Note: the PDK is modified. The flow below ran on IHP SG13G2 with a modified .lib file, in which the cells' delays, pin capacitances and power were randomly rescaled. The results are therefore not those of the original IHP SG13G2. The other PDK files (.lef, .gds, wire RC) are unchanged.

<file path="src/rtl/disp_pkg.sv">
// Shared types and constants for the BCD display-driver blocks.
package disp_pkg;

    localparam logic [3:0]  BCD_MAX = 4'd9;
    localparam int unsigned NDIG    = 4;

    typedef logic [3:0] bcd_t;

    // Any nibble above 9 saturates to 9 so loaded values stay valid BCD.
    function automatic bcd_t bcd_clamp(input logic [3:0] v);
        return (v > BCD_MAX) ? BCD_MAX : v;
    endfunction

endpackage

</file>
<file path="src/rtl/bcd_digit.sv">
// One BCD digit cell: clear > load > inc/dec, with combinational carry/borrow out.
module bcd_digit
    import disp_pkg::*;
(
    input  logic clk,
    input  logic rst,
    input  logic inc,
    input  logic dec,
    input  logic clr,
    input  logic ld,
    input  bcd_t ldval,
    output bcd_t q,
    output logic co,
    output logic bo
);

    bcd_t value_q;

    assign co = inc & (value_q == BCD_MAX);
    assign bo = dec & (value_q == 4'd0);
    assign q  = value_q;

    always_ff @(posedge clk or posedge rst) begin
        if (rst) begin
            value_q <= '0;
        end else if (clr) begin
            value_q <= '0;
        end else if (ld) begin
            value_q <= bcd_clamp(ldval);
        end else if (inc) begin
            value_q <= co ? 4'd0 : value_q + 4'd1;
        end else if (dec) begin
            value_q <= bo ? BCD_MAX : value_q - 4'd1;
        end
    end

endmodule

</file>
<file path="src/rtl/bcd_count4.sv">
// Four-digit BCD up/down counter with prescaled step, START run toggle, clear and load.
module bcd_count4
    import disp_pkg::*;
#(
    parameter int unsigned PRESCALE = 50_000_000,
    parameter bit          BLANK    = 1'b1
) (
    input  logic        CLK,
    input  logic        RST,
    input  logic        START,
    input  logic        CLR,
    input  logic        LOAD,
    input  logic [15:0] LDVAL,
    input  logic        DOWN,
    output logic [15:0] DIGIT,
    output logic [3:0]  EN,
    output logic        RUN,
    output logic        CARRY
);

    localparam int unsigned     PW       = $clog2(PRESCALE);
    localparam logic [PW-1:0]   PRE_LAST = PW'(PRESCALE - 1);

    logic          start_s1, start_s2, start_prev;
    logic          run_q, carry_q;
    logic [PW-1:0] pre_q;
    logic          pre_wrap, step, step_up, step_dn;
    logic          top_co, top_bo;
    logic [3:0]    nz;

    assign pre_wrap = (pre_q == PRE_LAST);
    // Clear and load swallow a coincident step, which also keeps CARRY low.
    assign step     = run_q & pre_wrap & ~CLR & ~LOAD;
    assign step_up  = step & ~DOWN;
    assign step_dn  = step & DOWN;

    for (genvar i = 0; i < NDIG; i++) begin : g_dig
        logic inc_in, dec_in, co, bo;
        if (i == 0) begin : g_lsd
            assign inc_in = step_up;
            assign dec_in = step_dn;
        end else begin : g_chain
            assign inc_in = step_up & g_dig[i-1].co;
            assign dec_in = step_dn & g_dig[i-1].bo;
        end
        bcd_digit u_digit (
            .clk   (CLK),
            .rst   (RST),
            .inc   (inc_in),
            .dec   (dec_in),
            .clr   (CLR),
            .ld    (LOAD),
            .ldval (LDVAL[4*i +: 4]),
            .q     (DIGIT[4*i +: 4]),
            .co    (co),
            .bo    (bo)
        );
    end

    assign top_co = g_dig[NDIG-1].co;
    assign top_bo = g_dig[NDIG-1].bo;

    always_ff @(posedge CLK or posedge RST) begin
        if (RST) begin
            start_s1   <= 1'b0;
            start_s2   <= 1'b0;
            start_prev <= 1'b0;
            run_q      <= 1'b0;
            pre_q      <= '0;
            carry_q    <= 1'b0;
        end else begin
            start_s1   <= START;
            start_s2   <= start_s1;
            start_prev <= start_s2;
            if (start_s2 && !start_prev) begin
                run_q <= ~run_q;
            end
            // Prescaler holds while stopped so a resumed run continues mid-period.
            if (CLR || LOAD) begin
                pre_q <= '0;
            end else if (run_q) begin
                pre_q <= pre_wrap ? '0 : pre_q + 1'b1;
            end
            carry_q <= top_co | top_bo;
        end
    end

    always_comb begin
        nz[0] = |DIGIT[3:0];
        nz[1] = |DIGIT[7:4];
        nz[2] = |DIGIT[11:8];
        nz[3] = |DIGIT[15:12];
        if (BLANK) begin
            EN = {nz[3], nz[3] | nz[2], nz[3] | nz[2] | nz[1], 1'b1};
        end else begin
            EN = 4'b1111;
        end
    end

    assign RUN   = run_q;
    assign CARRY = carry_q;

endmodule

</file>
<file path="config.mk">
export PLATFORM = ihp-sg13g2
export DESIGN_NAME = bcd_count4
export DESIGN_NICKNAME = d
export VERILOG_FILES = /design/src/rtl/disp_pkg.sv /design/src/rtl/bcd_digit.sv /design/src/rtl/bcd_count4.sv
export SDC_FILE = /design/constraint.sdc
export NUM_CORES = 1
export LEC_CHECK = 0
export ABC_CLOCK_PERIOD_IN_PS = 2300
export BUFFER_PORTS_ARGS = -buffer_cell sg13g2_buf_4
export CAP_MARGIN = 10
export CORE_AREA = 35 35 133 136
export CTS_BUF_LIST = sg13g2_buf_2
export DETAILED_ROUTE_END_ITERATION = 12
export DIE_AREA = 0 0 168 171
export LIB_FILES = /design/modified/sg13g2_stdcell_typ_1p20V_25C.lib
export PLACE_DENSITY_LB_ADDON = 0.25
export SYNTH_ARGS = -nofsm -noshare
export SYNTH_HDL_FRONTEND = slang
export SYNTH_SLANG_ARGS = --single-unit
</file>
<file path="constraint.sdc">
create_clock -name CLK -period 2.3 [get_ports CLK]
set_clock_uncertainty 0.1 [all_clocks]
set_input_delay 0.115 -clock CLK [delete_from_list [all_inputs] [get_ports CLK]]
set_output_delay 0.115 -clock CLK [all_outputs]
set_load 0.01 [all_outputs]
</file>
<file path="ihp-sg13g2_excerpts/config.mk">
# Some lines of ihp-sg13g2/config.mk
# The design's config.mk overrides what is set with ?=.
export DONT_USE_CELLS += \
sg13g2_lgcp_1 \
sg13g2_sighold \
sg13g2_slgcp_1 \
sg13g2_dfrbp_2
export IO_PLACER_V ?= Metal2
export IO_PLACER_H ?= Metal3
export CORE_MARGIN ?= 17.5
export PLACE_DENSITY ?= 0.65
export MIN_ROUTING_LAYER    ?= Metal2
export MAX_ROUTING_LAYER    ?= Metal5
</file>
<file path="ihp-sg13g2_excerpts/tech.lef">
# Some lines of ihp-sg13g2/lef/sg13g2_tech.lef
LAYER Metal2
  TYPE ROUTING ;
  DIRECTION VERTICAL ;
  PITCH 0.48 ;
  WIDTH 0.20 ;
END Metal2
LAYER Metal3
  TYPE ROUTING ;
  DIRECTION HORIZONTAL ;
  PITCH 0.42 ;
  WIDTH 0.20 ;
END Metal3
LAYER Metal4
  TYPE ROUTING ;
  DIRECTION VERTICAL ;
  PITCH 0.48 ;
  WIDTH 0.20 ;
END Metal4
LAYER Metal5
  TYPE ROUTING ;
  DIRECTION HORIZONTAL ;
  PITCH 0.42 ;
  WIDTH 0.20 ;
END Metal5
# Some lines of ihp-sg13g2/lef/sg13g2_stdcell.lef
SITE CoreSite
  CLASS CORE ;
  SIZE 0.48 BY 3.78 ;
END CoreSite
</file>
<file path="ihp-sg13g2_excerpts/setRC.tcl">
# Some lines of ihp-sg13g2/setRC.tcl
# Resistance in kohm and capacitance in pF, per um of wire. Final timing uses extracted values instead.
set_layer_rc -layer Metal2 -resistance 2.53519E-03 -capacitance 1.69121E-04
set_layer_rc -layer Metal3 -resistance 1.54329E-03 -capacitance 1.82832E-04
set_layer_rc -layer Metal4 -resistance 6.31424E-04 -capacitance 1.66454E-04
set_layer_rc -layer Metal5 -resistance 6.84051E-04 -capacitance 8.57431E-05
set_wire_rc -signal -resistance 2.07259E-03 -capacitance 1.73072E-04
set_wire_rc -clock -resistance 2.48603E-03 -capacitance 1.44812E-04
</file>
<file path="ihp-sg13g2_excerpts/modified/cells.lib">
/* modified .lib (not the original values) */
/* Excerpt of the modified library that the flow read. It holds, for a selection of cell families,
   the type with the most total area after synthesis of run 1. Some cells of the worst setup path
   after layout of run 1 are included. Delay tables are given for some arcs of that path, cut to the
   rows and columns near its slews and loads. Of an arc's conditions, only those that set its delay
   on the path are kept. Further tables are examples, with their first few index points only.
   Everything else is left out. */
/* /design/modified/sg13g2_stdcell_typ_1p20V_25C.lib (modified) */
library (sg13g2_stdcell_typ_1p20V_25C) {
  delay_model : table_lookup;
  capacitive_load_unit (1,pf);
  leakage_power_unit : "1pW";
  time_unit : "1ns";
  voltage_unit : "1V";
  nom_voltage : 1.2;
  power_lut_template (POWER_7x7ds1) {
    variable_1 : input_transition_time;
    variable_2 : total_output_net_capacitance;
  }
  lu_table_template (TIMING_DELAY_7x7ds1) {
    variable_1 : input_net_transition;
    variable_2 : total_output_net_capacitance;
  }
  power_lut_template (passive_POWER_7x1ds1) {
    variable_1 : input_transition_time;
  }
  cell (sg13g2_a21oi_1) {
    area : 9.072;
    cell_leakage_power : 104.174;
    pin (Y) {
      direction : "output";
      function : "!((A1*A2)+B1)";
      max_capacitance : 0.3;
    }
    pin (A1) {
      direction : "input";
      capacitance : 0.00322489;
    }
    pin (A2) {
      direction : "input";
      capacitance : 0.00326295;
    }
    pin (B1) {
      direction : "input";
      capacitance : 0.00307977;
    }
  }
  cell (sg13g2_a221oi_1) {
    area : 14.5152;
    pin (Y) {
      direction : "output";
      function : "!((A1*A2)+(B1*B2)+C1)";
      max_capacitance : 0.3;
      timing () {
        related_pin : "A2";
        timing_sense : negative_unate;
        timing_type : combinational;
        when : "(A1 * B1 * !B2 * !C1)";
        cell_rise (TIMING_DELAY_7x7ds1) {
          index_1 ("0.0186, 0.0966, 0.174");
          index_2 ("0.001, 0.0234, 0.039");
          values ( \
            "0.0688002, 0.184602, 0.264195", \
            "0.086355, 0.202886, 0.282599", \
            "0.098281, 0.216469, 0.296309" \
          );
        }
      }
    }
    pin (A1) {
      direction : "input";
      capacitance : 0.00317421;
    }
    pin (A2) {
      direction : "input";
      capacitance : 0.00321264;
    }
    pin (B1) {
      direction : "input";
      capacitance : 0.00312925;
    }
    pin (B2) {
      direction : "input";
      capacitance : 0.00323203;
    }
    pin (C1) {
      direction : "input";
      capacitance : 0.00305581;
    }
  }
  cell (sg13g2_and2_1) {
    area : 9.072;
    cell_leakage_power : 83.9421;
    pin (X) {
      direction : "output";
      function : "(A*B)";
      max_capacitance : 0.3;
      timing () {
        related_pin : "B";
        timing_sense : positive_unate;
        timing_type : combinational;
        cell_rise (TIMING_DELAY_7x7ds1) {
          index_1 ("0.0966, 0.174, 0.3294");
          index_2 ("0.001, 0.0234");
          values ( \
            "0.0610692, 0.102848", \
            "0.073716, 0.116214", \
            "0.0919584, 0.135971" \
          );
        }
      }
    }
    pin (A) {
      direction : "input";
      capacitance : 0.00381384;
    }
    pin (B) {
      direction : "input";
      capacitance : 0.00380418;
    }
  }
  cell (sg13g2_buf_1) {
    area : 7.2576;
    cell_leakage_power : 70.6029;
    pin (X) {
      direction : "output";
      function : "A";
      max_capacitance : 0.3;
    }
    pin (A) {
      direction : "input";
      capacitance : 0.00291977;
    }
  }
  cell (sg13g2_dfrbpq_1) {
    area : 48.9888;
    cell_leakage_power : 255.258;
    pin (Q) {
      direction : "output";
      function : "IQ";
      max_capacitance : 0.3;
      timing () {
        related_pin : "CLK";
        timing_sense : non_unate;
        timing_type : rising_edge;
        cell_rise (TIMING_DELAY_7x7ds1) {
          index_1 ("0.0186, 0.0966");
          index_2 ("0.0234, 0.039");
          values ( \
            "0.130718, 0.156274", \
            "0.153224, 0.178849" \
          );
        }
      }
    }
    pin (CLK) {
      direction : "input";
      capacitance : 0.00401604;
      internal_power () {
        rise_power (passive_POWER_7x1ds1) {
          index_1 ("0.0186, 0.0966, 0.174");
          values ( \
            "0.0122619, 0.0118332, 0.0118625" \
          );
        }
      }
    }
    pin (D) {
      direction : "input";
      capacitance : 0.00205845;
    }
    pin (RESET_B) {
      direction : "input";
      capacitance : 0.00737566;
    }
    ff (IQ,IQN) {
      clear : "RESET_B'";
      clocked_on : "CLK";
      next_state : "D";
    }
  }
  cell (sg13g2_dlygate4sd3_1) {
    area : 16.3296;
    pin (X) {
      direction : "output";
      function : "A";
      max_capacitance : 0.3;
      timing () {
        related_pin : "A";
        timing_sense : positive_unate;
        timing_type : combinational;
        cell_rise (TIMING_DELAY_7x7ds1) {
          index_1 ("0.0186, 0.0966, 0.174");
          index_2 ("0.001, 0.0234");
          values ( \
            "0.186328, 0.228396", \
            "0.208261, 0.25035", \
            "0.224464, 0.266508" \
          );
        }
      }
    }
    pin (A) {
      direction : "input";
      capacitance : 0.00193726;
    }
  }
  cell (sg13g2_inv_1) {
    area : 5.4432;
    cell_leakage_power : 53.5527;
    pin (Y) {
      direction : "output";
      function : "!(A)";
      max_capacitance : 0.3;
      timing () {
        related_pin : "A";
        timing_sense : negative_unate;
        timing_type : combinational;
        cell_rise (TIMING_DELAY_7x7ds1) {
          index_1 ("0.0186, 0.0966, 0.174");
          index_2 ("0.001, 0.0234");
          values ( \
            "0.0117219, 0.0483912", \
            "0.022705, 0.072606", \
            "0.0281918, 0.0917871" \
          );
        }
      }
    }
    pin (A) {
      direction : "input";
      capacitance : 0.00329757;
    }
  }
  cell (sg13g2_mux2_1) {
    area : 18.144;
    cell_leakage_power : 219.242;
    pin (X) {
      direction : "output";
      function : "(!S*A0)+(S*A1)";
      max_capacitance : 0.3;
      timing () {
        related_pin : "A0";
        timing_sense : positive_unate;
        timing_type : combinational;
        cell_rise (TIMING_DELAY_7x7ds1) {
          index_1 ("0.0186, 0.0966, 0.174");
          index_2 ("0.001, 0.0234, 0.039");
          values ( \
            "0.0412141, 0.0780547, 0.101211", \
            "0.0597405, 0.0967547, 0.119962", \
            "0.0723476, 0.109828, 0.133109" \
          );
        }
      }
    }
    pin (A0) {
      direction : "input";
      capacitance : 0.00314202;
    }
    pin (A1) {
      direction : "input";
      capacitance : 0.00325961;
    }
    pin (S) {
      direction : "input";
      capacitance : 0.00570685;
    }
  }
  cell (sg13g2_nand2_1) {
    area : 7.2576;
    cell_leakage_power : 52.8096;
    pin (Y) {
      direction : "output";
      function : "!(A*B)";
      max_capacitance : 0.3;
    }
    pin (A) {
      direction : "input";
      capacitance : 0.00421346;
    }
    pin (B) {
      direction : "input";
      capacitance : 0.00434806;
    }
  }
  cell (sg13g2_nand4_1) {
    area : 10.8864;
    pin (Y) {
      direction : "output";
      function : "!(A*B*C*D)";
      max_capacitance : 0.3;
      timing () {
        related_pin : "A";
        timing_sense : negative_unate;
        timing_type : combinational;
        cell_fall (TIMING_DELAY_7x7ds1) {
          index_1 ("0.0186, 0.0966, 0.174");
          index_2 ("0.0234, 0.039");
          values ( \
            "0.172433, 0.261862", \
            "0.196736, 0.286499", \
            "0.221004, 0.311333" \
          );
        }
      }
    }
    pin (A) {
      direction : "input";
      capacitance : 0.0041917;
    }
    pin (B) {
      direction : "input";
      capacitance : 0.0043951;
    }
    pin (C) {
      direction : "input";
      capacitance : 0.00442244;
    }
    pin (D) {
      direction : "input";
      capacitance : 0.00437904;
    }
  }
  cell (sg13g2_nor2_1) {
    area : 7.2576;
    cell_leakage_power : 60.5342;
    pin (Y) {
      direction : "output";
      function : "!(A+B)";
      max_capacitance : 0.3;
      internal_power () {
        related_pin : "B";
        rise_power (POWER_7x7ds1) {
          index_1 ("0.0186, 0.0966");
          index_2 ("0.001, 0.0234, 0.039");
          values ( \
            "0.0019538, 0.00231924, 0.00232143", \
            "0.00188083, 0.00209769, 0.00212875" \
          );
        }
      }
    }
    pin (A) {
      direction : "input";
      capacitance : 0.00316231;
    }
    pin (B) {
      direction : "input";
      capacitance : 0.00303582;
    }
  }
  cell (sg13g2_nor4_2) {
    area : 21.7728;
    pin (Y) {
      direction : "output";
      function : "!(A+B+C+D)";
      max_capacitance : 0.6;
      timing () {
        related_pin : "B";
        timing_sense : negative_unate;
        timing_type : combinational;
        cell_rise (TIMING_DELAY_7x7ds1) {
          index_1 ("0.174, 0.3294, 0.6408");
          index_2 ("0.001, 0.0468");
          values ( \
            "0.0993503, 0.287525", \
            "0.114593, 0.314503", \
            "0.132986, 0.362501" \
          );
        }
      }
    }
    pin (A) {
      direction : "input";
      capacitance : 0.00598924;
    }
    pin (B) {
      direction : "input";
      capacitance : 0.00594585;
    }
    pin (C) {
      direction : "input";
      capacitance : 0.00589894;
    }
    pin (D) {
      direction : "input";
      capacitance : 0.00575533;
    }
  }
  cell (sg13g2_o21ai_1) {
    area : 9.072;
    cell_leakage_power : 98.7792;
    pin (Y) {
      direction : "output";
      function : "!((A1+A2)*B1)";
      max_capacitance : 0.3;
      timing () {
        related_pin : "A1";
        timing_sense : negative_unate;
        timing_type : combinational;
        cell_rise (TIMING_DELAY_7x7ds1) {
          index_1 ("0.0186, 0.0966");
          index_2 ("0.001, 0.0234, 0.039");
          values ( \
            "0.0487943, 0.163248, 0.241618", \
            "0.0696043, 0.186903, 0.265481" \
          );
        }
      }
      internal_power () {
        related_pin : "B1";
        rise_power (POWER_7x7ds1) {
          index_1 ("0.0186, 0.0966");
          index_2 ("0.001, 0.0234");
          values ( \
            "0.00217494, 0.00283448", \
            "0.00197797, 0.00253137" \
          );
        }
      }
    }
    pin (A1) {
      direction : "input";
      capacitance : 0.00343898;
    }
    pin (A2) {
      direction : "input";
      capacitance : 0.00340741;
    }
    pin (B1) {
      direction : "input";
      capacitance : 0.00327382;
    }
  }
  cell (sg13g2_or2_1) {
    area : 9.072;
    cell_leakage_power : 65.4901;
    pin (X) {
      direction : "output";
      function : "(A+B)";
      max_capacitance : 0.3;
      timing () {
        related_pin : "A";
        timing_sense : positive_unate;
        timing_type : combinational;
        cell_rise (TIMING_DELAY_7x7ds1) {
          index_1 ("0.0186, 0.0966");
          index_2 ("0.001, 0.0234, 0.039");
          values ( \
            "0.0467844, 0.101543, 0.137592", \
            "0.0776302, 0.132823, 0.168917" \
          );
        }
      }
    }
    pin (A) {
      direction : "input";
      capacitance : 0.00259219;
    }
    pin (B) {
      direction : "input";
      capacitance : 0.00241198;
    }
  }
  cell (sg13g2_tiehi) {
    area : 7.2576;
    cell_leakage_power : 37.743;
    pin (L_HI) {
      direction : "output";
      function : "1";
    }
  }
  cell (sg13g2_xnor2_1) {
    area : 14.5152;
    cell_leakage_power : 169.447;
    pin (Y) {
      direction : "output";
      function : "!(A^B)";
      max_capacitance : 0.3;
      timing () {
        related_pin : "B";
        timing_sense : non_unate;
        timing_type : combinational;
        cell_fall (TIMING_DELAY_7x7ds1) {
          index_1 ("0.0186, 0.0966");
          index_2 ("0.001, 0.0234");
          values ( \
            "0.0312895, 0.102785", \
            "0.0506479, 0.130175" \
          );
        }
      }
    }
    pin (A) {
      direction : "input";
      capacitance : 0.00584666;
    }
    pin (B) {
      direction : "input";
      capacitance : 0.00529184;
    }
  }
}
</file>
The following results are with the modified .lib, not the original.
# Cells and area after synthesis of run 1, for the excerpt's cell types

Cells by type:

| library cell     | count | area (µm²) |
|---|---|---|
| dfrbpq_1         | 47    | 2302.5 |
| o21ai_1          | 52    | 471.7 |
| nor2_1           | 44    | 319.3 |
| a21oi_1          | 30    | 272.2 |
| xnor2_1          | 18    | 261.3 |
| nand2_1          | 33    | 239.5 |
| buf_1            | 21    | 152.4 |
| and2_1           | 16    | 145.2 |
| nor4_2           | 6     | 130.6 |
| nand4_1          | 11    | 119.8 |
| a221oi_1         | 8     | 116.1 |
| inv_1            | 18    | 98.0 |
| mux2_1           | 5     | 90.7 |
| or2_1            | 6     | 54.4 |
| tiehi            | 1     | 7.3 |
| other types (20) | 117   | 1287.9 |
| total            | 433   | 6068.9 |

# Cell delays on the worst setup path of the routed design of run 1

Loads are pin plus wire capacitance. Wire resistance can move a delay away from a plain table lookup.

Path kind: register to register
Clock arrival at the launching flip-flop: 0.1359 ns

Arc by arc:

| library cell  | arc      | edge in and out | wire delay to the input (ns) | slew at the input (ns) | load capacitance (pF) | arc delay (ns) |
|---|---|---|---|---|---|---|
| dfrbpq_1      | CLK to Q | rise to rise    | 0.0000                       | 0.0403                 | 0.0238                | 0.1376 |
| nand4_1       | A to Y   | rise to fall    | 0.0001                       | 0.0606                 | 0.0235                | 0.1857 |
| nor4_2        | B to Y   | fall to rise    | 0.0003                       | 0.2043                 | 0.0162                | 0.1653 |
| and4_1        | D to X   | rise to rise    | 0.0002                       | 0.1323                 | 0.0099                | 0.1261 |
| buf_1         | A to X   | rise to rise    | 0.0001                       | 0.0381                 | 0.0527                | 0.1100 |
| and2_1        | B to X   | rise to rise    | 0.0010                       | 0.1185                 | 0.0131                | 0.0873 |
| xnor2_1       | B to Y   | rise to fall    | 0.0001                       | 0.0395                 | 0.0047                | 0.0488 |
| a221oi_1      | A2 to Y  | fall to rise    | 0.0000                       | 0.0382                 | 0.0058                | 0.0980 |
| dlygate4sd3_1 | A to X   | rise to rise    | 0.0000                       | 0.0802                 | 0.0049                | 0.2110 |

Arrival time: 1.3076 ns
Data required time: 2.2761 ns
Path slack: 0.9685 ns

The following results are with the modified .lib, not the original.
==> flow_metrics.tcl, run 1 <==
set metrics [dict create \
    outcome "completed" \
    die-area_um2 28700 \
    r2r-start "pre_q[1]" \
    p_per_area_nw_per_um2 289 \
    detail_route.wl_per_cell_um 26.1 \
    drt_iter0_markers 191 \
    cts_setup_buffers 0 \
    yosysUniqueCellTypes 35 \
    antenna_found_initial 0 \
    core-area_um2 9250 \
    slew_headroom 0.887 \
    hp-start "start_s1" \
    mostFrequentLayoutCells "o21ai_1 (52), dfrbpq_1 (47), nor2_1 (44)" \
    critical_path_peak_fanout 8 \
    worstSkewPairLatency_ns 0.14 \
    dp_hpwl_mm 10.2 \
    drive_gt1_frac 0.135 \
    synth-seq-cells 47 \
    cts_tree "done" \
    numClockSinks 47 \
    ctsLongestPathBuffers 2 \
    worstPathRequired_ns 2.28 \
    synth_top_area_share 0.379 \
    synth.area.top_cells "dfrbpq_1 (38%), o21ai_1 (7.8%), nor2_1 (5.3%), a21oi_1 (4.5%), xnor2_1 (4.3%)" \
    holdWs_ns 0.0163 \
    area_growth_pct 13.5 \
    rsz0062_at_grt "false" \
    min_delay_worst_endpoint "start_s2" \
    hold_path.class "flip-flop to flip-flop" \
    final_common_cell "o21ai_1" \
    critPathTopFamily "simple AND/OR/NAND/NOR gates" \
    pwr-share-comb 0.194 \
    drv_fanout 0 \
    grt_pass1_wl_mm 20.4 \
    rows 25 \
    slowest_stage "dlygate4sd3_1" \
    place_congestion 0.510 \
    r2r-end "g_dig[0].u_digit.q[0]" \
    grt-ovfl-total 0 \
    power_frac_seq 0.654 \
    critPathLaunchType "flip-flop" \
    busiest_layer "Metal2" \
    syn_nets 455 \
    netlist_area_um2 6070 \
    ant_nets 0 \
    reg2reg_setup_slack_ns 0.97 \
    h-tree-depth 3 \
    p_clk_frac 0.152 \
    die_w_um 168 \
    max-vdd-ir-drop_v 0.00424 \
    drc 0 \
    power.switching_uw 472 \
    tns_ns 0 \
    cap_violations 0 \
    clock-root-buffer "buf_2" \
    wl_metal3_mm 5.78 \
    via_per_inst 6.72 \
    syn_avg_cell_area_um2 14.0 \
    cts_buffers 9 \
    min_period_ns 1.33 \
    switching_share 0.237 \
    grt_pass1_vias 3225 \
    grt_max_degree 9 \
    crit_path_max_incr_delay_ns 0.21 \
    finalSetupViolations 0 \
    use_metal2 0.149 \
    worstPathArrival_ns 1.31 \
    grt_use_metal3 0.0962 \
    num_vias 3332 \
    first_pass_iters 5 \
    yosysWarnings 1 \
    finalHoldViolCount 0 \
    start_util 0.656 \
    cts.clk_slew.worst_paths_ns 0.05 \
    ioPinCount 44 \
    die_y_um 171 \
    post_cts_resized 0 \
    fmaxAchievable_ghz 0.751 \
    drt-total-wl_mm 13.0 \
    drv_slew 0 \
    path_buf_inv 2 \
    p_total_uw 1990 \
    numPortBuffers 42 \
    tightest_slew_ns 0.282 \
    power.leakage_uw 0.123 \
    endpoint_kind "flip-flop" \
    path_class "flip-flop to flip-flop" \
    synthCells 433 \
    drt-metal2-wl_mm 6.47 \
    ctsHoldBuffers 9 \
    metal4_usage 0.00170 \
    yosysTopAreaCell "dfrbpq_1" \
    p_int_uw 1520 \
    tap_cells 0 \
    path_cells "nand4_1 > nor4_2 > and4_1 > buf_1 > and2_1 > xnor2_1 > a221oi_1 > dlygate4sd3_1" \
    n_antenna_cell 0 \
    ff2ff_path_depth 8 \
    yosysSeqAreaShare 0.379 \
    wl_metal4_um 706 \
    grt_usage 0.0603 \
    hold_path_depth 0 \
    min_period_over_period 0.579 \
    final_nets 519 \
]
[cells in the mapped netlist]
| cell type | n |
|---|---|
| nor4_2 | 6 |
| nor4_1 | 4 |
| nor3_1 | 14 |
| or2_1 | 6 |
| a21o_1 | 4 |
| nand2b_2 | 1 |
| buf_2 | 3 |
| and3_2 | 1 |
| and3_1 | 11 |
| and2_1 | 16 |
| buf_4 | 5 |
| nand4_1 | 11 |
| a21oi_1 | 30 |
| a221oi_1 | 8 |
| a22oi_1 | 8 |
| and4_1 | 8 |
| nor3_2 | 3 |
| mux2_1 | 5 |
| nand2b_1 | 12 |
| or3_1 | 1 |
| tiehi | 1 |
| o21ai_1 | 52 |
| xor2_1 | 3 |
| xnor2_1 | 18 |
| nand2_2 | 2 |
| dfrbpq_1 | 47 |
| nand3_1 | 14 |
| inv_1 | 18 |
| nor2_1 | 44 |
| nand2_1 | 33 |
| nand3b_1 | 6 |
| nor2b_1 | 15 |
| and2_2 | 1 |
| nor2_2 | 1 |
| buf_1 | 21 |
[worst max-delay path by stage]
stage          startpoint               endpoint  slack (ns)  cells past startpoint
6_report         pre_q[1]  g_dig[0].u_digit.q[0]        0.97                      8
4_1_cts          pre_q[1]  g_dig[3].u_digit.q[3]        0.98                      8
5_1_grt          pre_q[1]  g_dig[3].u_digit.q[3]        0.86                      8
2_1_floorplan    pre_q[5]  g_dig[1].u_digit.q[3]        1.27                      8
3_3_place_gp     pre_q[5]  g_dig[3].u_digit.q[3]        1.04                      8
3_5_place_dp     pre_q[1]  g_dig[3].u_digit.q[3]        0.99                      8
[logic make-up (layout without fill, tap and decap cells)]
logic type | count (synthesis) | after routing | share of synthesized area
simple gates | 210 | 210 | 0.332
compound gates | 102 | 102 | 0.164
flops | 47 | 47 | 0.379
buf+inv | 47 | 110 | 0.0577
xor+xnor | 21 | 21 | 0.0502
mux | 5 | 5 | 0.0149
other cells | 1 | 1 | 0.00120
[power groups by stage]
stage	combinational, uW	clock, uW	sequential (uW)
2_1_floorplan	240	0	1310
4_1_cts	382	308	1300
5_1_grt	420	335	1300
6_report	386	302	1300
3_5_place_dp	371	0	1320
3_3_place_gp	362	0	1320
[registers in the layout (all words and copies together), names as in the netlist]
signal / flops
pre_q: 26
g_dig.u_digit.q: 16
CARRY: 1
RUN: 1
start_prev: 1
start_s1: 1
start_s2: 1
[final cells by class]
type	instances	area [um^2]
multi-input cells	338	3410
fillers	422	2360
repair buffers	82	982
flip-flops and latches	47	2300
inverters	18	98.0
clock buffers	10	90.7
tie cells	1	7.26
[metal layers]
layer   up-vias  share of wire
Metal5        -              0
Metal4        0          0.054
Metal3      125           0.45
Metal2     1531           0.50
Metal1     1676              -
[stage by stage]
stage / area [um^2] / instances / setup WS (ns) / util
finish: 6890 / 496 / 0.968 / 0.745
global route: 6890 / 496 / 0.861 / 0.745
CTS: 6890 / 496 / 0.985 / 0.745
detailed placement: 6650 / 477 / 0.993 / 0.719
global placement: 6650 / 477 / 1.04 / 0.719
floorplan: 6070 / 433 / 1.27 / -
No activity file was read; power rests on OpenSTA's default activity.
==> inputs of run 2 (changes only) <==
- ABC_AREA: not set -> 1
- ABC_CLOCK_PERIOD_IN_PS: 2300 -> 1100
- CORE_AREA: 35 35 133 136 -> 35 35 138 141
- DIE_AREA: 0 0 168 171 -> 0 0 173 176
- clock period: 2.3 -> 1.1 ns (I/O delays scaled with it)
The following results are with the modified .lib, not the original.
==> flow_metrics.tcl, run 2 <==
set metrics [dict create \
    worstPathRequired_ns 1.07 \
    max-vdd-ir-drop_v 0.00715 \
    synth.area.top_cells "dfrbpq_1 (41%), nor2_1 (11%), inv_1 (7.5%), a21oi_1 (7.1%), nor3_1 (6.3%)" \
    wl_metal3_mm 4.94 \
    drt_iter0_markers 153 \
    yosysWarnings 1 \
    detail_route.wl_per_cell_um 22.5 \
    endpoint_kind "flip-flop" \
    via_per_inst 5.91 \
    grt_pass1_wl_mm 19.6 \
    antenna_found_initial 0 \
    cap_violations 0 \
    hold_path.class "input port to flip-flop" \
    synthFlopType "dfrbpq_1" \
    finalSetupViolations 1 \
    mostFrequentLayoutCells "nor2_1 (77), inv_1 (76), buf_1 (45)" \
    area_growth_pct 26.0 \
    clock-root-buffer "buf_2" \
    grt_max_degree 9 \
    synthMuxAreaShare 0 \
    synth-seq-cells 47 \
    worstSkewPairLatency_ns 0.14 \
    drv_fanout 0 \
    min_period_over_period 1.01 \
    yosysSeqAreaShare 0.412 \
    core-area_um2 10500 \
    synth_commonest_cells "nor2_1 (83), inv_1 (77), dfrbpq_1 (47)" \
    start_util 0.533 \
    largest_reg_flops 26 \
    fmaxAchievable_ghz 0.900 \
    grt_usage 0.0538 \
    path_class "flip-flop to flip-flop" \
    ctsLongestPathBuffers 2 \
    ant_nets 0 \
    max_flop_register "pre_q" \
    numClockSinks 47 \
    rows 27 \
    h-tree-depth 3 \
    cts_buffers 9 \
    die_w_um 173 \
    outcome "finished, violations left" \
    synth_top_area_share 0.412 \
    tns_ns -0.0114 \
    syn_avg_cell_area_um2 12.7 \
    grt-ovfl-total 0 \
    dpl_worst_slack_ns 0.0117 \
    worstPathArrival_ns 1.08 \
    final_nets 581 \
    synthCells 440 \
    wl_metal4_um 659 \
    place_congestion 0.518 \
    fillers 550 \
    drt-metal2-wl_mm 6.96 \
    path_cells "nand2_2 > nor3_2 > nand3_1 > nor3_2 > nand3_1 > nor3_2 > buf_2 > nand2_2 > inv_2 > nor2_2 > buf_1 > nor2_2 > nor2_2 > nand2_1 > nand2_1" \
    yosysTopAreaCell "dfrbpq_1" \
    netlist_area_um2 5590 \
    crit_path_max_incr_delay_ns 0.12 \
    setup_slack_ns -0.0114 \
    final_util 0.672 \
    final_area_um2 7040 \
    drv_slew 0 \
    power.leakage_uw 0.165 \
    dp_hpwl_mm 9.69 \
    critical_path_peak_fanout 4 \
    yosysMostFrequentCell "nor2_1" \
    drive_gt1_frac 0.215 \
    dpl_cell_area_um2 6450 \
    numPortBuffers 42 \
    tightest_slew_ns 0.268 \
    cts_tree "done" \
    yosys.area_share.simple 0.336 \
    tap_cells 0 \
    die-area_um2 30400 \
    critPathLaunchType "flip-flop" \
    num_vias 3299 \
    slowest_stage "dfrbpq_2" \
    n_antenna_cell 0 \
    p_per_area_nw_per_um2 620 \
    drc 0 \
    die_y_um 176 \
    finalHoldViolCount 0 \
    synth_comb_area_leader "simple AND/OR/NAND/NOR gates" \
    grt_pass1_vias 3130 \
    synth_xor_area_frac 0.0286 \
    yosysUniqueCellTypes 28 \
    min_period_ns 1.11 \
    seq_area_um2 2320 \
    synth_compound_area_frac 0.129 \
    final_common_cell "nor2_1" \
    slew_headroom 0.893 \
    first_pass_iters 5 \
    ioPinCount 44 \
    drt-total-wl_mm 12.6 \
    syn_nets 462 \
    cts.clk_slew.worst_paths_ns 0.05 \
    rsz0062_at_grt "true" \
    violations "setup timing" \
    multi_input_area_um2 2840 \
]
-- run 2: logic make-up (layout without fill, tap and decap cells) --
| family | after synthesis | count (layout) |
|---|---|---|
| buf+inv | 91 | 209 |
| xor+xnor | 11 | 11 |
| other cells | 1 | 1 |
| simple gates | 217 | 217 |
| compound gates | 73 | 73 |
| flops | 47 | 47 |
-- run 2: cell type report --
cell class	instances	area share
multi-input combinational	301	0.403
sequential	47	0.329
timing repair buffer	114	0.186
inverter	85	0.0680
clock buffer	10	0.0129
tie	1	0.00103
-- run 2: where the power goes --
part,total (uW),internal (uW),switching [uW]
clock,640,188,451
combinational,894,385,509
sequential,2830,2740,96.9
total,4370,3310,1060
-- run 2: layer usage --
layer	vias to the layer above	GRT usage	part of all wire
Metal4	2	0	0.052
Metal1	1702	-	-
Metal2	1469	0.146	0.55
Metal3	126	0.0771	0.39
Metal5	-	0	0.0016
-- run 2: worst paths after layout --
kind                                              end       from  slack [ns]  cells past startpoint
worst min-delay path            g_dig[0].u_digit.q[2]       LOAD        0.01                      6
worst max-delay path            g_dig[3].u_digit.q[3]  pre_q[20]       -0.01                     15
max in group asynchronous                   pre_q[13]        RST        0.65                      4
min in group asynchronous                    pre_q[0]        RST        0.03                      2
worst min register to register               start_s2   start_s1        0.02                      0
worst max register to register  g_dig[3].u_digit.q[3]  pre_q[20]       -0.01                     15
-- run 2: timing repair --
action,in CTS,in global routing
hold buffers,17,1
setup buffers,0,14
gates resized for setup,0,28
hold endpoints to repair,17,1
endpoints found under the setup margin,0,18
-- run 2: worst max-delay path: cells and delay by family, from the launching register on --
family                 cells  cell delay, ns
AND/OR/NAND/NOR           12            0.69
flip-flops                 1            0.12
buffers and inverters      3            0.13
-- run 2: per-stage QoR --
stage               hold slack, ns  cells  power (uW)
floorplan                  -0.0260    440        3310
global placement           0.00626    516        3660
detailed placement         0.00644    516        3680
CTS                        0.00363    543        4350
global route              0.000651    558        4550
finish                      0.0120    558        4370
==> inputs of run 3 (changes only) <==
- ABC_CLOCK_PERIOD_IN_PS: 1100 -> 1300
- CORE_AREA: 35 35 138 141 -> 35 35 130 133
- DIE_AREA: 0 0 173 176 -> 0 0 165 168
- clock period: 1.1 -> 1.3 ns (I/O delays scaled with it)
The following results are with the modified .lib, not the original.
==> flow_metrics.tcl, run 3 (synthesized netlist as in run 2, its figures left out) <==
set metrics [dict create \
    outcome "completed" \
    area_growth_pct 19.2 \
    die_w_um 165 \
    antenna_found_initial 0 \
    n_antenna_cell 0 \
    holdWs_ns 0.0114 \
    multi_input_area_um2 2760 \
    critPathLaunch "pre_q[12]" \
    endpoint "g_dig[0].u_digit.q[1]" \
    fillers 416 \
    first_pass_iters 4 \
    largest_reg_flops 26 \
    reg2reg_setup_slack_ns 0.07 \
    finalSetupViolations 0 \
    die-area_um2 27700 \
    hold_path.class "input port to flip-flop" \
    ioPinCount 44 \
    cts_tree "done" \
    max_flop_register "pre_q" \
    finalHoldViolCount 0 \
    fmaxAchievable_ghz 0.814 \
    grt_pass1_vias 3058 \
    placed_cells 495 \
    path_class "flip-flop to flip-flop" \
    drt_iter0_markers 242 \
    power.leakage_uw 0.119 \
    numClockSinks 47 \
    drv_slew 0 \
    r2r-end "g_dig[0].u_digit.q[1]" \
    p_total_uw 3650 \
    seq_area_um2 2300 \
    dp_hpwl_mm 9.40 \
    path_buf_inv 3 \
    start_util 0.625 \
    detail_route.wl_per_cell_um 22.6 \
    critPathLaunchType "flip-flop" \
    drc 0 \
    drt-total-wl_mm 11.8 \
    ant_nets 0 \
    grt_pass1_wl_mm 18.7 \
    p_clk_frac 0.148 \
    min_period_over_period 0.945 \
    via_per_inst 6.13 \
    r2r-start "pre_q[12]" \
    power.switching_uw 872 \
    cts_setup_buffers 0 \
    p_per_area_nw_per_um2 548 \
    rsz0062_at_grt "false" \
    pwr-share-comb 0.192 \
    h-tree-depth 3 \
    tns_ns 0 \
    worstPathRequired_ns 1.27 \
    crit_path_max_incr_delay_ns 0.20 \
    ff2ff_path_depth 12 \
    num_vias 3198 \
    cts.clk_slew.worst_paths_ns 0.05 \
    tap_cells 0 \
    p_int_uw 2780 \
    min_period_ns 1.23 \
    critPathTopFamily "simple AND/OR/NAND/NOR gates" \
    cp_common_cell "nand3_1" \
    grt_usage 0.0586 \
    critical_path_peak_fanout 6 \
    final_nets 545 \
    stdcell_count 522 \
    max-vdd-ir-drop_v 0.00403 \
    grt-ovfl-total 0 \
    endpoint_kind "flip-flop" \
    worst-path-stages 12 \
    core-area_um2 8940 \
    slew_headroom 0.897 \
    drv_fanout 0 \
    drive_gt1_frac 0.167 \
    worstPathArrival_ns 1.20 \
    slowest_stage "dlygate4sd3_1" \
    place_congestion 0.518 \
    numPortBuffers 42 \
    mostFrequentLayoutCells "nor2_1 (83), inv_1 (77), dfrbpq_1 (47)" \
    grt_max_degree 9 \
    cts_buffers 9 \
    switching_share 0.239 \
    worstSkewPairLatency_ns 0.14 \
    cap_violations 0 \
    ctsLongestPathBuffers 2 \
    final_common_cell "nor2_1" \
    tightest_slew_ns 0.259 \
    die_y_um 168 \
    power_frac_seq 0.660 \
    clock-root-buffer "buf_2" \
    path_cells "nand2_2 > nor3_1 > nand3_1 > nor3_2 > nand3_1 > buf_1 > inv_1 > a21oi_1 > nor2_1 > a22oi_1 > dlygate4sd3_1 > o21ai_1" \
    rows 25 \
]
==> run 3: cell types whose count changed in the layout (fill, tap and decap cells not counted), moves of 2 or more <==
cell | previous run | this run
nand2_1 | 28 | 30
nor2_2 | 11 | 5
nor2_1 | 77 | 83
nor3_1 | 35 | 39
dfrbpq_2 | 8 | 0
a21oi_2 | 6 | 2
buf_1 | 45 | 18
dfrbpq_1 | 39 | 47
a21oi_1 | 40 | 44
buf_2 | 19 | 11
nand2_2 | 11 | 9
nor3_2 | 11 | 7
==> run 3: per-layer routing <==
layer | track usage | vias up | routed length [um]
Metal5 | 0 | - | 0
Metal4 | 0.000634 | 0 | 587
Metal3 | 0.0848 | 124 | 4890
Metal2 | 0.156 | 1443 | 6340
Metal1 | - | 1631 | -
==> run 3: how the worst min path moves through the flow <==
stage / from / endpoint / slack, ns / depth (start not counted)
3_3_place_gp: start_s1 / start_s2 / 0.009 / 0
2_1_floorplan: START / start_s1 / -0.02 / 0
3_5_place_dp: start_s1 / start_s2 / 0.009 / 0
6_report: LDVAL[12] / g_dig[3].u_digit.q[0] / 0.01 / 5
4_1_cts: LDVAL[12] / g_dig[3].u_digit.q[0] / 0.0004 / 5
5_1_grt: LDVAL[5] / g_dig[1].u_digit.q[0] / 0.002 / 6
==> run 3: stage by stage <==
stage	worst slack, ns	utilization	area [um^2]
after global placement	0.174	0.704	6290
after global routing	0.00718	0.746	6660
after floorplan	0.265	-	5590
final	0.0716	0.746	6660
after CTS	0.0872	0.746	6660
after detailed placement	0.156	0.704	6290
==> run 3: worst register-to-register path, stage delays in order, from the launching register on <==
cell and delay [ns]:
dfrbpq_1 0.15, nand2_2 0.06, nor3_1 0.08, nand3_1 0.08
nor3_2 0.10, nand3_1 0.10, buf_1 0.06, inv_1 0.04
a21oi_1 0.04, nor2_1 0.04, a22oi_1 0.03, dlygate4sd3_1 0.20
o21ai_1 0.07
==> run 3: what timing repair did <==
item | 4_1_cts | 5_1_grt
resized for setup | 0 | 0
endpoints found under the setup margin | 0 | 0
endpoints found under the hold margin | 18 | 0
hold buffers | 17 | 0
==> run 3: area by class of cell <==
class | instances | share of cell area
inverter | 85 | 0.0716
multi-input combinational | 301 | 0.414
tie | 1 | 0.00109
timing repair buffer | 78 | 0.154
sequential | 47 | 0.346
clock buffer | 10 | 0.0136
==> run 3: power groups by stage <==
stage | combinational, uW | sequential [uW] | clock, uW
6_report | 702 | 2410 | 541
5_1_grt | 767 | 2410 | 604
4_1_cts | 702 | 2400 | 551
3_5_place_dp | 661 | 2430 | 0
3_3_place_gp | 645 | 2430 | 0
2_1_floorplan | 375 | 2420 | 0
